$ cat src/rtl/press_pattern_gen.sv
// Synthetic push-button generator: holds inc for a short or long press, then forces a release gap.
// Optional macro PRESS_QUEUE_EN adds a one-entry pending request slot served on the done cycle.
module press_pattern_gen #(
    parameter int unsigned SHORT_TICKS = 50,
    parameter int unsigned LONG_TICKS  = 600,
    parameter int unsigned GAP_TICKS   = 20,
    parameter int unsigned CNT_W       = 15
) (
    input  logic clk_10000Hz,
    input  logic rst,
    input  logic req_short,
    input  logic req_long,
    output logic inc,
    output logic busy,
    output logic done
);

    typedef enum logic [1:0] {
        ST_IDLE  = 2'd0,
        ST_PRESS = 2'd1,
        ST_GAP   = 2'd2
    } state_t;

    localparam logic [CNT_W-1:0] SHORT_CNT = CNT_W'(SHORT_TICKS);
    localparam logic [CNT_W-1:0] LONG_CNT  = CNT_W'(LONG_TICKS);
    localparam logic [CNT_W-1:0] GAP_CNT   = CNT_W'(GAP_TICKS);
    localparam logic [CNT_W-1:0] CNT_ONE   = CNT_W'(1);

    state_t           state_q, state_d;
    logic [CNT_W-1:0] cnt_q, cnt_d;
    logic             inc_q, inc_d;
    logic             busy_q, busy_d;
    logic             done_q, done_d;

    logic             req_any;
    logic [CNT_W-1:0] req_len;

    assign req_any = req_short | req_long;
    assign req_len = req_long ? LONG_CNT : SHORT_CNT;

`ifdef PRESS_QUEUE_EN
    logic pend_vld_q, pend_vld_d;
    logic pend_long_q, pend_long_d;
`endif

    always_comb begin
        state_d = state_q;
        cnt_d   = cnt_q;
`ifdef PRESS_QUEUE_EN
        pend_vld_d  = pend_vld_q;
        pend_long_d = pend_long_q;
`endif
        unique case (state_q)
            ST_IDLE: begin
                if (req_any) begin
                    state_d = ST_PRESS;
                    cnt_d   = req_len;
                end
            end
            ST_PRESS: begin
                if (cnt_q == CNT_ONE) begin
                    state_d = ST_GAP;
                    cnt_d   = GAP_CNT;
                end else begin
                    cnt_d = cnt_q - CNT_ONE;
                end
            end
            ST_GAP: begin
                if (cnt_q == CNT_ONE) begin
                    state_d = ST_IDLE;
                    cnt_d   = '0;
`ifdef PRESS_QUEUE_EN
                    // Done cycle: a stored request beats a fresh one arriving now
                    if (pend_vld_q) begin
                        state_d    = ST_PRESS;
                        cnt_d      = pend_long_q ? LONG_CNT : SHORT_CNT;
                        pend_vld_d = 1'b0;
                    end else if (req_any) begin
                        state_d = ST_PRESS;
                        cnt_d   = req_len;
                    end
`endif
                end else begin
                    cnt_d = cnt_q - CNT_ONE;
                end
            end
            default: begin
                state_d = ST_IDLE;
                cnt_d   = '0;
            end
        endcase

`ifdef PRESS_QUEUE_EN
        if ((state_q != ST_IDLE) && !((state_q == ST_GAP) && (cnt_q == CNT_ONE))
            && req_any && !pend_vld_q) begin
            pend_vld_d  = 1'b1;
            pend_long_d = req_long;
        end
`endif

        // Outputs are registered copies of what the next state implies
        inc_d  = (state_d == ST_PRESS);
        busy_d = (state_d != ST_IDLE);
        done_d = (state_d == ST_GAP) && (cnt_d == CNT_ONE);
    end

    always_ff @(posedge clk_10000Hz) begin
        if (rst) begin
            state_q <= ST_IDLE;
            cnt_q   <= '0;
            inc_q   <= 1'b0;
            busy_q  <= 1'b0;
            done_q  <= 1'b0;
        end else begin
            state_q <= state_d;
            cnt_q   <= cnt_d;
            inc_q   <= inc_d;
            busy_q  <= busy_d;
            done_q  <= done_d;
        end
    end

`ifdef PRESS_QUEUE_EN
    always_ff @(posedge clk_10000Hz) begin
        if (rst) begin
            pend_vld_q  <= 1'b0;
            pend_long_q <= 1'b0;
        end else begin
            pend_vld_q  <= pend_vld_d;
            pend_long_q <= pend_long_d;
        end
    end
`endif

    assign inc  = inc_q;
    assign busy = busy_q;
    assign done = done_q;

endmodule

$ cat config.mk
export PLATFORM = ihp-sg13g2
export DESIGN_NAME = press_pattern_gen
export DESIGN_NICKNAME = d
export VERILOG_FILES = /design/src/rtl/press_pattern_gen.sv
export SDC_FILE = /design/constraint.sdc
export NUM_CORES = 1
export LEC_CHECK = 0
export ABC_AREA = 0
export BUFFER_PORTS_ARGS = -buffer_cell sg13g2_buf_2
export CELL_PAD_IN_SITES_DETAIL_PLACEMENT = 2
export CELL_PAD_IN_SITES_GLOBAL_PLACEMENT = 2
export CORE_MARGIN = 20
export CORE_UTILIZATION = 35
export DETAILED_ROUTE_END_ITERATION = 12
export PLACE_DENSITY = 0.81
export SLEW_MARGIN = 20
export SYNTH_ARGS = -nofsm -noshare
export SYNTH_HDL_FRONTEND = slang
export SYNTH_SLANG_ARGS = --single-unit
$ cat constraint.sdc
create_clock -name clk_10000Hz -period 1.45 [get_ports clk_10000Hz]
set_input_delay 0.0725 -clock clk_10000Hz [delete_from_list [all_inputs] [get_ports clk_10000Hz]]
set_output_delay 0.0725 -clock clk_10000Hz [all_outputs]
set_load 0.01 [all_outputs]
$ cat ihp-sg13g2_excerpts/config.mk
# Some lines of ihp-sg13g2/config.mk
# The design's config.mk overrides what is set with ?=.
export DONT_USE_CELLS += \
sg13g2_lgcp_1 \
sg13g2_sighold \
sg13g2_slgcp_1 \
sg13g2_dfrbp_2
export IO_PLACER_V ?= Metal2
export IO_PLACER_H ?= Metal3
export CORE_MARGIN ?= 17.5
export PLACE_DENSITY ?= 0.65
export MIN_ROUTING_LAYER    ?= Metal2
export MAX_ROUTING_LAYER    ?= Metal5
$ cat ihp-sg13g2_excerpts/tech.lef
# Some lines of ihp-sg13g2/lef/sg13g2_tech.lef
LAYER Metal1
  TYPE ROUTING ;
  DIRECTION HORIZONTAL ;
  PITCH 0.42 ;
  WIDTH 0.16 ;
END Metal1
LAYER Metal2
  TYPE ROUTING ;
  DIRECTION VERTICAL ;
  PITCH 0.48 ;
  WIDTH 0.20 ;
END Metal2
LAYER Metal3
  TYPE ROUTING ;
  DIRECTION HORIZONTAL ;
  PITCH 0.42 ;
  WIDTH 0.20 ;
END Metal3
LAYER Metal4
  TYPE ROUTING ;
  DIRECTION VERTICAL ;
  PITCH 0.48 ;
  WIDTH 0.20 ;
END Metal4
LAYER Metal5
  TYPE ROUTING ;
  DIRECTION HORIZONTAL ;
  PITCH 0.42 ;
  WIDTH 0.20 ;
END Metal5
# Some lines of ihp-sg13g2/lef/sg13g2_stdcell.lef
SITE CoreSite
  CLASS CORE ;
  SIZE 0.48 BY 3.78 ;
END CoreSite
$ cat ihp-sg13g2_excerpts/setRC.tcl
# Some lines of ihp-sg13g2/setRC.tcl
# kohm/um and pF/um, for estimates until the routed wires are extracted.
set_layer_rc -layer Metal2 -resistance 2.53519E-03 -capacitance 1.69121E-04
set_layer_rc -layer Metal3 -resistance 1.54329E-03 -capacitance 1.82832E-04
set_layer_rc -layer Metal4 -resistance 6.31424E-04 -capacitance 1.66454E-04
set_layer_rc -layer Metal5 -resistance 6.84051E-04 -capacitance 8.57431E-05
set_wire_rc -signal -resistance 2.07259E-03 -capacitance 1.73072E-04
set_wire_rc -clock -resistance 2.48603E-03 -capacitance 1.44812E-04
$ cat ihp-sg13g2_excerpts/cells.lib
/* An excerpt, not the whole library; the values are those that the flow read. Cells: for some kinds
   of gate, the type with the most instances after synthesis (run 1). Some cells of the worst setup
   path after layout (run 1) are included. Delay tables are given for some arcs of that path, cut to
   the rows and columns near its slews and loads. Further tables are examples, with their first few
   index points only. Everything else is left out. */
/* ihp-sg13g2/lib/sg13g2_stdcell_typ_1p20V_25C.lib */
library (sg13g2_stdcell_typ_1p20V_25C) {
  delay_model : table_lookup;
  capacitive_load_unit (1,pf);
  leakage_power_unit : "1pW";
  time_unit : "1ns";
  voltage_unit : "1V";
  nom_temperature : 25;
  nom_voltage : 1.2;
  operating_conditions (sg13g2_stdcell_typ_1p20V_25C) {
    process : 1;
    temperature : 25;
    voltage : 1.2;
  }
  power_lut_template (POWER_7x7ds1) {
    variable_1 : input_transition_time;
    variable_2 : total_output_net_capacitance;
  }
  lu_table_template (TIMING_DELAY_7x7ds1) {
    variable_1 : input_net_transition;
    variable_2 : total_output_net_capacitance;
  }
  power_lut_template (passive_POWER_7x1ds1) {
    variable_1 : input_transition_time;
  }
  cell (sg13g2_a21oi_1) {
    area : 9.072;
    cell_leakage_power : 114.477;
    pin (Y) {
      direction : "output";
      function : "!((A1*A2)+B1)";
      max_capacitance : 0.3;
    }
    pin (A1) {
      direction : "input";
      capacitance : 0.00301392;
      rise_capacitance : 0.00298592;
      fall_capacitance : 0.00304192;
    }
    pin (A2) {
      direction : "input";
      capacitance : 0.00304949;
      rise_capacitance : 0.00309582;
      fall_capacitance : 0.00300316;
    }
    pin (B1) {
      direction : "input";
      capacitance : 0.00287829;
      rise_capacitance : 0.0029488;
      fall_capacitance : 0.00280779;
    }
  }
  cell (sg13g2_and4_1) {
    area : 14.5152;
    pin (X) {
      direction : "output";
      function : "(A*B*C*D)";
      max_capacitance : 0.3;
      timing () {
        related_pin : "C";
        timing_sense : positive_unate;
        timing_type : combinational;
        cell_rise (TIMING_DELAY_7x7ds1) {
          index_1 ("0.0966, 0.174, 0.3294");
          index_2 ("0.001, 0.0234");
          values ( \
            "0.163985, 0.247489", \
            "0.185561, 0.270213", \
            "0.219531, 0.307341" \
          );
        }
      }
    }
    pin (A) {
      direction : "input";
      capacitance : 0.00236977;
      rise_capacitance : 0.0023564;
      fall_capacitance : 0.00238314;
    }
    pin (B) {
      direction : "input";
      capacitance : 0.00249579;
      rise_capacitance : 0.00253026;
      fall_capacitance : 0.00246131;
    }
    pin (C) {
      direction : "input";
      capacitance : 0.00249119;
      rise_capacitance : 0.00253497;
      fall_capacitance : 0.00244741;
    }
    pin (D) {
      direction : "input";
      capacitance : 0.00249915;
      rise_capacitance : 0.00255237;
      fall_capacitance : 0.00244592;
    }
  }
  cell (sg13g2_buf_1) {
    area : 7.2576;
    pin (X) {
      direction : "output";
      function : "A";
      max_capacitance : 0.3;
      timing () {
        related_pin : "A";
        timing_sense : positive_unate;
        timing_type : combinational;
        cell_fall (TIMING_DELAY_7x7ds1) {
          index_1 ("0.0186, 0.0966, 0.174");
          index_2 ("0.001, 0.0234");
          values ( \
            "0.0526983, 0.107891", \
            "0.0854813, 0.142136", \
            "0.105421, 0.163464" \
          );
        }
      }
    }
    pin (A) {
      direction : "input";
      capacitance : 0.00226339;
      rise_capacitance : 0.00229273;
      fall_capacitance : 0.00223405;
    }
  }
  cell (sg13g2_dfrbpq_1) {
    area : 48.9888;
    cell_leakage_power : 510.516;
    pin (Q) {
      direction : "output";
      function : "IQ";
      max_capacitance : 0.3;
    }
    pin (CLK) {
      direction : "input";
      capacitance : 0.00276968;
      rise_capacitance : 0.00296935;
      fall_capacitance : 0.00253673;
      internal_power () {
        rise_power (passive_POWER_7x1ds1) {
          index_1 ("0.0186, 0.0966");
          values ( \
            "0.0110468, 0.0106605" \
          );
        }
      }
    }
    pin (D) {
      direction : "input";
      capacitance : 0.00141962;
      rise_capacitance : 0.00140953;
      fall_capacitance : 0.00142972;
    }
    pin (RESET_B) {
      direction : "input";
      capacitance : 0.00508666;
      rise_capacitance : 0.00509659;
      fall_capacitance : 0.00507838;
    }
    ff (IQ,IQN) {
      clear : "RESET_B'";
      clocked_on : "CLK";
      next_state : "D";
    }
  }
  cell (sg13g2_dfrbpq_2) {
    area : 50.8032;
    pin (Q) {
      direction : "output";
      function : "IQ";
      max_capacitance : 0.6;
      timing () {
        related_pin : "CLK";
        timing_sense : non_unate;
        timing_type : rising_edge;
        cell_fall (TIMING_DELAY_7x7ds1) {
          index_1 ("0.0186, 0.0966, 0.174");
          index_2 ("0.001, 0.0468, 0.078");
          values ( \
            "0.166796, 0.229169, 0.264228", \
            "0.204373, 0.266674, 0.301771", \
            "0.229688, 0.291984, 0.327085" \
          );
        }
      }
    }
    pin (CLK) {
      direction : "input";
      capacitance : 0.00277906;
      rise_capacitance : 0.00297907;
      fall_capacitance : 0.00254571;
    }
    pin (D) {
      direction : "input";
      capacitance : 0.00142328;
      rise_capacitance : 0.00141333;
      fall_capacitance : 0.00143324;
    }
    pin (RESET_B) {
      direction : "input";
      capacitance : 0.00513072;
      rise_capacitance : 0.00514108;
      fall_capacitance : 0.00512209;
    }
    ff (IQ,IQN) {
      clear : "RESET_B'";
      clocked_on : "CLK";
      next_state : "D";
    }
  }
  cell (sg13g2_nor2_1) {
    area : 7.2576;
    cell_leakage_power : 82.9235;
    pin (Y) {
      direction : "output";
      function : "!(A+B)";
      max_capacitance : 0.3;
      internal_power () {
        related_pin : "B";
        rise_power (POWER_7x7ds1) {
          index_1 ("0.0186, 0.0966, 0.174");
          index_2 ("0.001, 0.0234");
          values ( \
            "0.00214703, 0.00254861", \
            "0.00206685, 0.00230515", \
            "0.00221496, 0.00228389" \
          );
        }
      }
    }
    pin (A) {
      direction : "input";
      capacitance : 0.00304068;
      rise_capacitance : 0.00301218;
      fall_capacitance : 0.00306918;
    }
    pin (B) {
      direction : "input";
      capacitance : 0.00291906;
      rise_capacitance : 0.00299277;
      fall_capacitance : 0.00284534;
    }
  }
  cell (sg13g2_o21ai_1) {
    area : 9.072;
    cell_leakage_power : 126.64;
    pin (Y) {
      direction : "output";
      function : "!((A1+A2)*B1)";
      max_capacitance : 0.3;
      timing () {
        related_pin : "A2";
        timing_sense : negative_unate;
        timing_type : combinational;
        cell_fall (TIMING_DELAY_7x7ds1) {
          index_1 ("0.0186, 0.0966, 0.174, 0.3294");
          index_2 ("0.001, 0.0234, 0.039");
          values ( \
            "0.0393224, 0.133673, 0.19786", \
            "0.0625656, 0.168741, 0.233757", \
            "0.0752713, 0.197652, 0.26575", \
            "0.0903018, 0.244209, 0.320506" \
          );
        }
      }
    }
    pin (A1) {
      direction : "input";
      capacitance : 0.00337155;
      rise_capacitance : 0.00346418;
      fall_capacitance : 0.00327892;
    }
    pin (A2) {
      direction : "input";
      capacitance : 0.0033406;
      rise_capacitance : 0.00352754;
      fall_capacitance : 0.00315366;
    }
    pin (B1) {
      direction : "input";
      capacitance : 0.00320963;
      rise_capacitance : 0.00329962;
      fall_capacitance : 0.00311964;
    }
  }
  cell (sg13g2_or4_1) {
    area : 14.5152;
    pin (X) {
      direction : "output";
      function : "(A+B+C+D)";
      max_capacitance : 0.3;
      timing () {
        related_pin : "D";
        timing_sense : positive_unate;
        timing_type : combinational;
        cell_fall (TIMING_DELAY_7x7ds1) {
          index_1 ("0.0186, 0.0966, 0.174");
          index_2 ("0.001, 0.0234, 0.039");
          values ( \
            "0.140717, 0.227439, 0.269335", \
            "0.166576, 0.253652, 0.295168", \
            "0.190548, 0.278023, 0.319844" \
          );
        }
      }
    }
    pin (A) {
      direction : "input";
      capacitance : 0.00258785;
      rise_capacitance : 0.00260102;
      fall_capacitance : 0.00257468;
    }
    pin (B) {
      direction : "input";
      capacitance : 0.00249715;
      rise_capacitance : 0.00253225;
      fall_capacitance : 0.00246206;
    }
    pin (C) {
      direction : "input";
      capacitance : 0.00246439;
      rise_capacitance : 0.00251537;
      fall_capacitance : 0.00241342;
    }
    pin (D) {
      direction : "input";
      capacitance : 0.00238229;
      rise_capacitance : 0.00248657;
      fall_capacitance : 0.00227801;
    }
  }
  cell (sg13g2_xor2_1) {
    area : 14.5152;
    pin (X) {
      direction : "output";
      function : "(A^B)";
      max_capacitance : 0.3;
      timing () {
        related_pin : "B";
        timing_sense : non_unate;
        timing_type : combinational;
        cell_rise (TIMING_DELAY_7x7ds1) {
          index_1 ("0.0186, 0.0966, 0.174");
          index_2 ("0.001, 0.0234");
          values ( \
            "0.0503842, 0.183117", \
            "0.0767082, 0.215298", \
            "0.0917659, 0.242442" \
          );
        }
      }
    }
    pin (A) {
      direction : "input";
      capacitance : 0.00574527;
      rise_capacitance : 0.00581365;
      fall_capacitance : 0.00567688;
    }
    pin (B) {
      direction : "input";
      capacitance : 0.00513561;
      rise_capacitance : 0.00521677;
      fall_capacitance : 0.00505445;
    }
  }
}
Cells and area after synthesis (run 1), for the excerpt's cell types:

Instances and area
* dfrbpq_1: number 19, total area 930.8 um^2
* nor2_1: number 15, total area 108.9 um^2
* o21ai_1: number 12, total area 108.9 um^2
* a21oi_1: number 11, total area 99.8 um^2
* or4_1: number 5, total area 72.6 um^2
* and4_1: number 3, total area 43.5 um^2
* xor2_1: number 3, total area 43.5 um^2
* buf_1: number 3, total area 21.8 um^2
* types not in the excerpt (23): number 80, total area 928.9 um^2
* all cells: number 151, total area 2358.6 um^2

Cell delays on the worst setup path of the routed design (run 1):

With extracted wires. A load is pins plus wire; the timer also models wire resistance, so a delay can differ from the table's value at that load.

* path type: register to register
* clock arrival at the launching flip-flop: 0.1980 ns

Arc by arc
* dfrbpq_2: arc CLK->Q, transitions rise->fall, wire delay to the input 0.0000 ns, input slew 0.0465 ns, load capacitance 0.0239 pF, cell delay 0.2112 ns, output arrival 0.4091 ns
* or4_1: arc B->X, transitions fall->fall, wire delay to the input 0.0004 ns, input slew 0.0492 ns, load capacitance 0.0132 pF, cell delay 0.2392 ns, output arrival 0.6488 ns
* buf_1: arc A->X, transitions fall->fall, wire delay to the input 0.0002 ns, input slew 0.0744 ns, load capacitance 0.0039 pF, cell delay 0.0835 ns, output arrival 0.7324 ns
* or4_1: arc D->X, transitions fall->fall, wire delay to the input 0.0000 ns, input slew 0.0240 ns, load capacitance 0.0129 pF, cell delay 0.1886 ns, output arrival 0.9210 ns
* xor2_1: arc B->X, transitions fall->rise, wire delay to the input 0.0001 ns, input slew 0.0732 ns, load capacitance 0.0090 pF, cell delay 0.1179 ns, output arrival 1.0390 ns
* o21ai_1: arc A2->Y, transitions rise->fall, wire delay to the input 0.0001 ns, input slew 0.1050 ns, load capacitance 0.0154 pF, cell delay 0.1333 ns, output arrival 1.1725 ns
* nor4_2: arc B->Y, transitions fall->rise, wire delay to the input 0.0002 ns, input slew 0.1112 ns, load capacitance 0.0054 pF, cell delay 0.1613 ns, output arrival 1.3340 ns
* and4_1: arc C->X, transitions rise->rise, wire delay to the input 0.0000 ns, input slew 0.1106 ns, load capacitance 0.0047 pF, cell delay 0.1818 ns, output arrival 1.5159 ns

* arrival: 1.5159 ns
* required time: 1.5210 ns
* slack: 0.0051 ns

==> results.md, run 1 <==
Timing:
- On the final layout, the worst clock skew is 7.81 ps.
- The number of setup violations in the final report is 0.
- The portion of the clock cycle consumed by the worst path in the final layout is 0.996.
- The max-slew violation count is 0.
- The final hold slack is about 43 ps.
- The highest clock rate is slightly below 700 MHz.
- The worst slew margin relative to its limit is 0.867.
- The max-fanout violation count is 0.
- The shortest period the worst path allows is about 1400 ps.
- The post-route setup TNS is 0 ps.
- The final hold violation count is 0.
- The transition time at the pin with the least slew margin is about 330 ps.

Final layout:
- The layout has about 460 filler cells.
- Of the cells placed in the final design, the portion with a size suffix greater than 1 is 0.139.
- The net count of the finished layout is roughly 210.
- The antenna diode count is 0.
- The area added between synthesis and finish is 15.4%.

Worst setup path:
- The stage delay of the slowest cell on the critical path is about 240 ps.
- The critical path required time is approximately 1500 ps.
- Of all nets on the critical path, the largest fanout is 4.
- The worst register-to-register path has a setup slack of 5 ps.
- By startpoint and endpoint, the worst setup path is classified as register to register.
- The total buffers and inverters traversed by the critical path is 1.
- Walking the worst path, the cells encountered are or4_1 -> buf_1 -> or4_1 -> xor2_1 -> o21ai_1 -> nor4_2 -> and4_1.
- The most common cell type on the critical path is or4_1.
- The kind of launch point of the worst setup path is a register.
- In this design, the largest share of critical-path delay is due to simple AND/OR/NAND/NOR gates.
- The worst-path cell with the longest stage delay is or4_1.
- The critical path data arrival time is ~1500 ps.
- The critical path capture point type is a register.

Detailed routing:
- The first-pass detailed-route iteration total is 4.
- The detailed-routed wire length on Metal4 is between 100 and 150 µm.
- The number of DRC violations after detailed-routing iteration 0 is approximately 110.
- The routed design uses 2.19 mm of Metal3 wire.
- After detailed routing, the average wire length per cell comes to between 20 and 30 µm.
- Across all layers, the routed design uses around 1300 vias.
- The final wirelength is between 5 and 6 mm.
- In the final routing, the length of wire on Metal2 measures 3.45 mm.
- For this run, design rule violations remaining after detail routing come to 0.
- The highest layer used for signal routing is Metal4.
- The number of nets with antenna violations after routing is 0.
- Dividing the detail-routed via count by the number of cells gives between 6 and 7.

Clock network:
- The later pin in the worst-skew pair is clocked with a latency of about 200 ps.
- The number of buffers inserted during clock tree synthesis is 5.
- The CTS tree is done.
- The root cell of the clock tree is buf_4.
- The H-tree level count is 2.
- For this design, the sink count on the clock tree is 19.
- The clock tree buffer depth is 2.
- In this run, post-CTS hold repair placed 0 buffers.
- Clock-pin slew was measured on the worst setup and hold paths at 50 ps.

Logic synthesis:
- The count of yosys warnings during synthesis is 1.
- After synthesis, the mean cell area works out to roughly 16 µm².
- The number of different library cells used by synthesis comes to 31.
- The sequential cell area fraction in the yosys report is 0.395.
- After synthesis the cells add up to 0.00236 mm².
- The primary flip-flop cell chosen by synthesis mapping is dfrbpq_1.
- The post-synthesis instance total is roughly 150.
- The synthesized design contains 19 register bits.

Job:
- The tool flagged a number of max-cap violations equal to 0.

Floorplan:
- The floorplan step set the die height to 122 µm.
- The count of standard-cell rows is 21.
- The total number of tap cells is 0.
- For this configuration, the core starts out at a cell density of 0.364.
- The total core area is ~0.0065 mm².
- For this design the top-level I/O count stands at 7.
- The die is approximately 120 µm wide.
- The die area is 0.0149 mm².

GRT:
- The total global-route track usage is 0.0551.
- The number of global-route vias before repair came to 1268.
- Entering global routing, the biggest net connects 9 pins.
- The wire length of the first global-routing pass is around 8.7 mm.
- Summed over all layers, the global routing overflow is 0.
- The number of antenna violations at the first check in global routing was 0.

Place:
- Input and output buffers added on the ports amount to 6.
- Summed over all nets, the half-perimeter wirelength after detailed placement is 4.24 mm.
- The weighted congestion reported at the end of routability-driven placement is 0.453.

Pwr:
- The worst ir drop on vdd is roughly 3.8 mV.
- The power density over the cells is between 500 and 600 mW/mm².
- The overall power consumption is around 1.4 mW.
- For this design the static power due to leakage is 237 nW.

Outcome:
- The flow ran to the end, and the final reports show no timing, DRC or antenna violations.

Worst hold path:
- The min-delay analysis places its worst path in the category input port to register.
[area by class of cell]
type	count	area, µm²	share of cell area
inverter	4	21.8	0.00800
timing repair buffer	37	287	0.105
sequential	19	936	0.344
multi-input combinational	117	1260	0.463
clock buffer	5	72.6	0.0267
tie	19	138	0.0507
clock inverter	1	5.44	0.00200
[cell usage after synthesis, types with 4 or more instances]
master,number,share of area
nor3_1,7,0.027
nor2_1,15,0.046
a221oi_1,4,0.025
nor2b_1,12,0.046
buf_8,4,0.040
or4_1,5,0.031
o21ai_1,12,0.046
a21oi_1,11,0.042
xnor2_1,4,0.025
nand2_1,7,0.022
inv_1,4,0.0092
and2_1,5,0.019
nor3_2,5,0.035
dfrbpq_1,19,0.39
nor4_1,4,0.018
[worst paths after layout]
kind	from	endpoint	cells past startpoint
hold / removal	rst	cnt_q[13]$_SDFF_PP0_	2
hold reg to reg	cnt_q[13]$_SDFF_PP0_	cnt_q[13]$_SDFF_PP0_	2
setup / recovery	cnt_q[1]$_SDFF_PP0_	done$_SDFF_PP0_	7
setup reg to reg	cnt_q[1]$_SDFF_PP0_	done$_SDFF_PP0_	7
[report_power, final]
group	total [mW]	switching (mW)	internal, mW
Clock	0.265	0.136	0.129
Combinational	0.343	0.196	0.147
Sequential	0.801	0.0345	0.767
[cell families after synthesis]
kind of cell | after synthesis | synth area share
other | 1 | 0.00308
xor gates and xnor gates | 7 | 0.0431
and+or+nand+nor | 77 | 0.344
buffers and inverters | 14 | 0.0723
AOI/OAI and AO/OA | 33 | 0.143
DFF | 19 | 0.395
[metrics by stage]
stage / std cells / util / cell area, µm² / setup WS (ps)
floorplan: 169 / - / 2490 / 141
global placement: 184 / 0.392 / 2540 / 108
detailed placement: 184 / 0.392 / 2540 / 22.6
CTS: 192 / 0.406 / 2630 / 8.91
global route: 202 / 0.420 / 2720 / -47.7
finish: 202 / 0.420 / 2720 / 5.10
[repair_timing]
item	CTS	global route
pin swaps	1	7
hold endpoints to repair	0	0
gates resized for setup	0	6
endpoints found under the setup margin	1	1
setup buffers	2	10
[per-layer routing]
metal | vias up | track usage
Metal2 | 592 | 0.152
Metal3 | 17 | 0.0743
Metal4 | 0 | 0.00423
Metal1 | 642 | -
Metal5 | - | 0
[sequential cells by signal, summed over array words and instances (netlist names)]
name,cells
busy,1
inc,1
cnt_q,15
state_q,1
done,1
[layout by cell type (no fill, tap or decap), types with 4 or more instances in the layout]
cell type	count
tiehi	19
inv_1	5
buf_1	27
o21ai_1	12
buf_2	10
nor3_1	7
nor2_1	15
nor3_2	5
nor4_2	4
nor2b_1	12
nand2_1	7
a21oi_1	11
a221oi_1	4
and2_1	5
or4_1	5
xnor2_1	4
dfrbpq_1	16
buf_4	5
(Power assumes the default switching activity.)
==> run 2, diff against run 1 <==
==> constraint.sdc (replaced) <==
create_clock -name clk_10000Hz -period 1.7 [get_ports clk_10000Hz]
set_input_delay 0.085 -clock clk_10000Hz [delete_from_list [all_inputs] [get_ports clk_10000Hz]]
set_output_delay 0.085 -clock clk_10000Hz [all_outputs]
set_load 0.01 [all_outputs]
==> run 2 against run 1 <==
Maximum frequency is 5.3% lower. Utilization fell by 2.5 points. Clock power down 15%. Cell count down 9.4%. Sequential share of layout area grew 1.9 points. Wire length down 12%. Clock-buffer cell count unchanged. Sequential power is 14% lower. Sequential cell count did not move. Register-to-register slack better by 170 ps. Worst setup slack improved by 170 ps. Hold slack better by 36 ps. Critical endpoint unchanged. Largest cell class unchanged.
==> results.md, run 2 (synthesis gave the netlist of run 1 again) <==
Timing:
- The setup slack of the critical path after layout is between 150 and 200 ps.
- The number of setup violations in the final report is 0.
- Based on the critical path, the design can be clocked at up to roughly 660 MHz.
- Measured against its own limit, the worst slew margin works out to 0.873.
- The worst clock skew on the final layout is about 1.6 ps.
- At the pin with the least slew margin, the transition time is approximately 320 ps.
- The max-fanout violation count was 0.
- The post-route setup TNS is 0 ps.
- Setup repair after global routing left no endpoint under its margin.
- The final hold violation count is 0.
- The shortest period the worst path allows is around 1500 ps.
- The portion of the clock cycle consumed by the worst path in the final layout is 0.898.
- The max-slew violation count is 0.

Floorplan:
- The die covers approximately 0.015 mm².
- The top-level port count is 7.
- The chip width is around 120 µm.
- The floorplan has 21 rows.
- Tap insertion was completed with 0 tapcells.
- The vertical extent of the die is about 120 µm.
- For this configuration, the core starts out at a cell density of 0.364.
- The core region is roughly 0.0065 mm².

Clock network:
- The number of sinks handled by clock tree synthesis is 19.
- The CTS tree is done.
- The number of buffers inserted during clock tree synthesis is 5.
- The longest clock path from root to sink contains 2 buffers.
- The number of gates resized after CTS is 0.
- After clock tree synthesis, the setup repair step added 0 buffers.
- At the later pin of the worst-skew pair, clock insertion delay measures ~190 ps.
- The clock-pin transition on the worst setup and hold timing paths is ~40 ps.
- The H-tree level count is 2.
- The root buffer cell chosen for the clock tree is buf_4.
- After clock tree synthesis, the flow added hold-fix buffers numbering 0.

Worst setup path:
- For this design, the slowest cell found on the critical path is or4_1.
- The critical path capture point type is a register.
- The critical path required time is 1770 ps.
- Of all nets on the critical path, the largest fanout is 8.
- The number of buffers and inverters on the critical path is 0.
- The cell that appears most often on the critical path is or4_1.
- The kind of launch point of the worst setup path is a register.
- The critical path goes through or4_1 -> or4_1 -> xor2_1 -> o21ai_1 -> nor4_1 -> and4_1.
- The critical path's top delay family is simple AND/OR/NAND/NOR gates.
- The kind of critical path is register to register.
- At the worst endpoint, the arrival time is approximately 1600 ps.
- For this run, the slowest stage of the critical path takes around 340 ps.

Worst hold path:
- The class of the tightest hold or removal check is input port to register.

Final layout:
- In the final design database the tool counted between 150 and 200 nets.
- The layout cell share with drive strength beyond 1 is 0.115.
- cnt_q holds more flip-flops than any other register.
- The flip-flop and latch area is 931 µm².
- The register with the most flip-flops in the layout has 15 of them.
- The area occupied by multi-input gates is about 0.0013 mm².
- Fill cells in the final layout number roughly 470.
- The area added between synthesis and finish is 8.62%.
- The repair_antennas step left the layout with diodes totalling 0.
- The library cells used most frequently in the layout, excluding fill and tap cells, are dfrbpq_1, tiehi, nor2_1.

Detailed routing:
- The first-pass detailed-route iteration total is 4.
- The final wirelength is around 5 mm.
- The residual DRC count is 0.
- The routed via count is 1184.
- After detailed routing, the average wire length per cell comes to approximately 28 µm.
- The number of DRC violations after detailed-routing iteration 0 is 71.
- The detailed router put a total of about 3.0 mm of wire on Metal2.
- The detailed-routed wire length on Metal4 is 57 µm.
- The total length of routed Metal3 wires is 2.02 mm.
- The average vias per placed instance is 6.47.
- The detail route stage leaves a number of antenna-violating nets equal to 0.

Place:
- At the placement stage, the worst setup path has a slack of 193 ps.
- Routability-driven placement finished with a final weighted congestion of between 0.4 and 0.5.
- The HPWL reported at the end of detailed placement is 4.01 mm.
- The quantity of I/O buffers inserted on ports is 6.

GRT:
- The number of global-route vias before repair is ~1200.
- The total global-route track usage is 0.0509.
- Entering global routing, the biggest net connects 9 pins.
- The total congestion overflow is 0.
- The first global-routing pass estimated roughly 8 mm of wire.
- The number of antenna violations at the first check in global routing is 0.

Job:
- Max-cap violations in this run came to 0.

Pwr:
- The power density over the cells is 451 mW/mm².
- The analysis attributes to cell leakage a power of approximately 250 nW.
- The worst ir drop on vdd is ~4.0 mV.

Outcome:
- The run finished with clean final reports.
-- run 2: changes by cell type in the layout (fill, tap and decap cells not counted), sizes merged --
cell,change
buf,-19
-- run 2: per-layer routing --
| metal | up-vias | track usage | part of all wire |
|---|---|---|---|
| Metal2 | 572 | 0.138 | 0.59 |
| Metal5 | - | 0 | 0 |
| Metal1 | 598 | - | - |
| Metal3 | 14 | 0.0730 | 0.40 |
| Metal4 | 0 | 0.000326 | 0.011 |
-- run 2: path summary, 6_finish.rpt --
check,slack (ps),depth (start not counted),from,endpoint
hold reg to reg,350,2,cnt_q[13]$_SDFF_PP0_,cnt_q[13]$_SDFF_PP0_
hold / removal,80,2,rst,cnt_q[13]$_SDFF_PP0_
setup / recovery,170,6,cnt_q[1]$_SDFF_PP0_,done$_SDFF_PP0_
setup reg to reg,170,6,cnt_q[1]$_SDFF_PP0_,done$_SDFF_PP0_
-- run 2: cell type report --
cell class,instances,area share
Clock buffer,5,0.0283
Clock inverter,1,0.00212
Inverter,4,0.00850
Multi-Input combinational cell,117,0.488
Sequential cell,19,0.363
Tie cell,19,0.0538
Timing Repair Buffer,18,0.0559
-- run 2: power breakdown --
part | total (mW) | switching [mW] | internal, mW
logic | 0.243 | 0.144 | 0.0998
clock network | 0.225 | 0.114 | 0.110
registers | 0.687 | 0.0347 | 0.652
total | 1.15 | 0.293 | 0.862
-- run 2: stage by stage --
stage               hold WS, ps  utilization  instance area [µm²]  power (mW)  cells
global route               70.0        0.396                 2560        1.21    183
CTS                        70.6        0.396                 2560        1.16    183
global placement            261        0.383                 2480       0.920    177
floorplan                   252            -                 2490       0.879    169
detailed placement          276        0.383                 2480       0.934    177
finish                     79.1        0.396                 2560        1.15    183
-- run 2: worst reg2reg max path: cells and delay by family, from the launching register on --
| kind | cells | stage delay, ps |
|---|---|---|
| xor+xnor | 1 | 100 |
| simple gates | 4 | 950 |
| flops | 1 | 260 |
| compound gates | 1 | 100 |
==> run 3, diff against run 2 <==
--- a/config.mk
+++ b/config.mk
@@ -6,13 +6,14 @@
 export NUM_CORES = 1
 export LEC_CHECK = 0
 export ABC_AREA = 0
-export BUFFER_PORTS_ARGS = -buffer_cell sg13g2_buf_2
 export CELL_PAD_IN_SITES_DETAIL_PLACEMENT = 2
 export CELL_PAD_IN_SITES_GLOBAL_PLACEMENT = 2
 export CORE_MARGIN = 20
 export CORE_UTILIZATION = 35
 export DETAILED_ROUTE_END_ITERATION = 12
-export PLACE_DENSITY = 0.81
+export DONT_BUFFER_PORTS = 1
+export MAX_ROUTING_LAYER = Metal4
+export PLACE_DENSITY = 0.79
 export SLEW_MARGIN = 20
 export SYNTH_ARGS = -nofsm -noshare
 export SYNTH_HDL_FRONTEND = slang
==> run 3 against run 2 <==
Non-clock buffer count decreased by 6. Wire length barely moved. Sequential power barely moved. Sequential cell count unchanged. Design area decreased by 1.8%. Utilization decreased by 0.73 points. Critical path depth unchanged. Critical path type unchanged. Critical endpoint unchanged.
==> results.md, run 3 (synthesis gave the netlist of run 1 again) <==
Floorplan:
- Pin placement for this block handled 7 I/O pins.
- The die is roughly 120 µm wide.
- The die is roughly 120 µm tall.
- The region available for standard cell placement spans 0.00648 mm².
- The initial utilization of the core area, before any placement, comes to 0.364.
- The die area is 0.0149 mm².
- The total number of tap cells is 0.
- The floorplan has 21 rows.

Worst hold path:
- The launch instance of the worst min-delay path is rst.
- The end point of the most critical hold path is cnt_q[4]$_SDFF_PP0_.
- The number of instances on the worst hold path is 3.
- The class of the tightest hold or removal check is input port to register.

Detailed routing:
- The number of DRC violations after detailed-routing iteration 0 is 52.
- The routed length per placed instance is approximately 29 µm.
- The routed design uses approximately 180 µm of Metal4 wire.
- In the detailed route, the total length drawn on Metal3 is around 2.2 mm.
- The number of nets with antenna violations after routing is 0.
- Before antenna repair, the detailed router went through 4 iterations.
- The final wirelength is ~5.1 mm.
- After detailed routing, the wire length on Metal2 is roughly 2.7 mm.
- The final route contains 1143 vias.
- The average vias per placed instance is between 6 and 7.
- The residual DRC count is 0.

Worst setup path:
- The worst register-to-register path begins at cnt_q[1]$_SDFF_PP0_.
- STA puts the critical path data arrival time at 1590 ps.
- The worst setup path is captured at a register.
- Setup slack on the worst reg-to-reg path comes out at between 150 and 200 ps.
- The kind of launch point of the worst setup path is a register.
- Of all nets on the critical path, the largest fanout is 8.
- The endpoint of the worst register-to-register path is done$_SDFF_PP0_.
- Measured in cells, the most critical reg-to-reg path has a length of 6.
- The critical path is of the register to register type.
- The critical path required time is about 1800 ps.

Pwr:
- The worst ir drop on vdd is 3.52 mV.
- The share of total power in the clock network is 0.193.
- The internal power of the cells totals ~0.86 mW.
- For this design the static power due to leakage is roughly 250 nW.
- The switching power summed over all nets is 0.281 mW.
- Of the total power, combinational logic draws 0.204.
- Dividing total power by cell area gives a power density of 453 mW/mm².
- The share of total power dissipated in sequential elements is 0.604.
- The switching share of power is 0.247.

Final layout:
- After filler insertion, the fill cell instance count of the layout stands at around 460.
- Once layout is done, the placed cells without fillers occupy roughly 0.0025 mm².
- In the layout the commonest cells are dfrbpq_1, tiehi, nor2_1.
- Compared with the post-synthesis result, the final layout area differs by 6.62%.
- The flip-flop count of the largest register, all copies and words added is 15.
- The layout cell share with drive strength beyond 1 is 0.0791.
- The register with the most flip-flops is cnt_q.
- For this run, the post-layout net count is roughly 180.
- The final cell count without fillers is 177.
- 0 antenna diodes ended up in the layout.

GRT:
- Entering global routing, the biggest net connects 16 pins.
- The number of antenna violations at the first check in global routing is 0.
- Across every metal layer, demand over resource in global routing totals 0.0719.
- The first global-routing pass estimated 8.13 mm of wire.
- The number of global-route vias before repair is ~1200.
- The total congestion overflow is 0.

Timing:
- In the finished design, the share of the clock period the worst path needs comes to 0.892.
- The worst clock skew on the final layout is between 5 and 6 ps.
- The final hold violation count is 0.
- Setup repair after global routing left no endpoint under its margin.
- The routed design could run at a clock period as short as 1520 ps.
- For this run, the top clock speed supported by timing is roughly 660 MHz.
- The post-route setup TNS is 0 ps.
- Measured against its own limit, the worst slew margin works out to 0.882.
- The max-slew violation count was 0.
- For the pin with the worst max-slew slack, the measured transition is 296 ps.
- Setup violations remaining at the end of the flow were counted as 0.
- The worst path meets setup with about 180 ps of slack.
- The max-fanout violation count is 0.

Clock network:
- TritonCTS built the clock tree.
- The number of hold buffers added after CTS was 1.
- Counting every sink on the clock net gives 19.
- The clock passes through at most 2 buffers.
- Post-CTS timing repair inserted 0 buffers for setup.
- The H-tree was split into 2 levels.
- The clock-pin transition on the worst setup and hold timing paths is approximately 40 ps.
- Clock tree synthesis inserted a total of 5 buffers.
- The number of gates resized after CTS is 0.
- The root cell of the clock tree is buf_4.
- For the worst-skew pair, the clock arrives at the later sink with an insertion delay of around 190 ps.

Place:
- The quantity of I/O buffers inserted on ports is 0.
- The total placed cells including tap cells is 168.
- The cell area reported after detailed placement is around 0.0024 mm².
- After legalization and detailed placement, the total HPWL measured 3.90 mm.
- The post-place setup slack is roughly 190 ps.
- The weighted congestion reported at the end of routability-driven placement is roughly 0.55.

Job:
- Max-cap violations in this run came to 0.

Outcome:
- The flow ran to the end, and the final reports show no timing, DRC or antenna violations.
[run 3: worst max path at each step]
stage / from / end / slack, ps / cells past startpoint
5_1_grt: cnt_q[1]$_SDFF_PP0_ / done$_SDFF_PP0_ / 40 / 6
4_1_cts: cnt_q[1]$_SDFF_PP0_ / done$_SDFF_PP0_ / 180 / 6
2_1_floorplan: cnt_q[1]$_SDFF_PP0_ / done$_SDFF_PP0_ / 390 / 7
3_3_place_gp: cnt_q[1]$_SDFF_PP0_ / done$_SDFF_PP0_ / 240 / 6
3_5_place_dp: cnt_q[1]$_SDFF_PP0_ / done$_SDFF_PP0_ / 190 / 6
6_report: cnt_q[1]$_SDFF_PP0_ / done$_SDFF_PP0_ / 180 / 6
[run 3: area by class of cell]
class	count	area [µm²]	area share
multi-input combinational	117	1250	0.497
sequential	19	931	0.370
tie	19	138	0.0548
timing repair buffer	12	96.2	0.0382
clock buffer	5	72.6	0.0289
inverter	4	21.8	0.00866
clock inverter	1	5.44	0.00216
[run 3: power by group through the flow]
stage          registers (mW)  clock network [mW]  logic, mW
2_1_floorplan           0.682                   0      0.197
3_3_place_gp            0.692                   0      0.215
3_5_place_dp            0.695                   0      0.224
4_1_cts                 0.687               0.229      0.230
5_1_grt                 0.692               0.245      0.259
6_report                0.688               0.219      0.232
[run 3: stage by stage]
step / total power [mW] / util / hold WS (ps)
detailed placement: 0.919 / 0.371 / 152
global placement: 0.907 / 0.371 / 146
global route: 1.20 / 0.388 / 13.2
CTS: 1.15 / 0.386 / 15.2
finish: 1.14 / 0.388 / 22.7
floorplan: 0.879 / - / 252
[run 3: layer usage]
layer   vias to the layer above  global-route usage  part of all wire
Metal4                        0                   0             0.035
Metal1                      585                   -                 -
Metal5                        -                   -                 0
Metal3                       28              0.0790              0.43
Metal2                      530               0.135              0.54
[run 3: worst max-delay path, stage by stage, from the launching register on]
cell      delay (ps)
dfrbpq_1         260
or4_1            330
or4_1            260
xor2_1           100
o21ai_1          100
nor4_1           180
and4_1           180
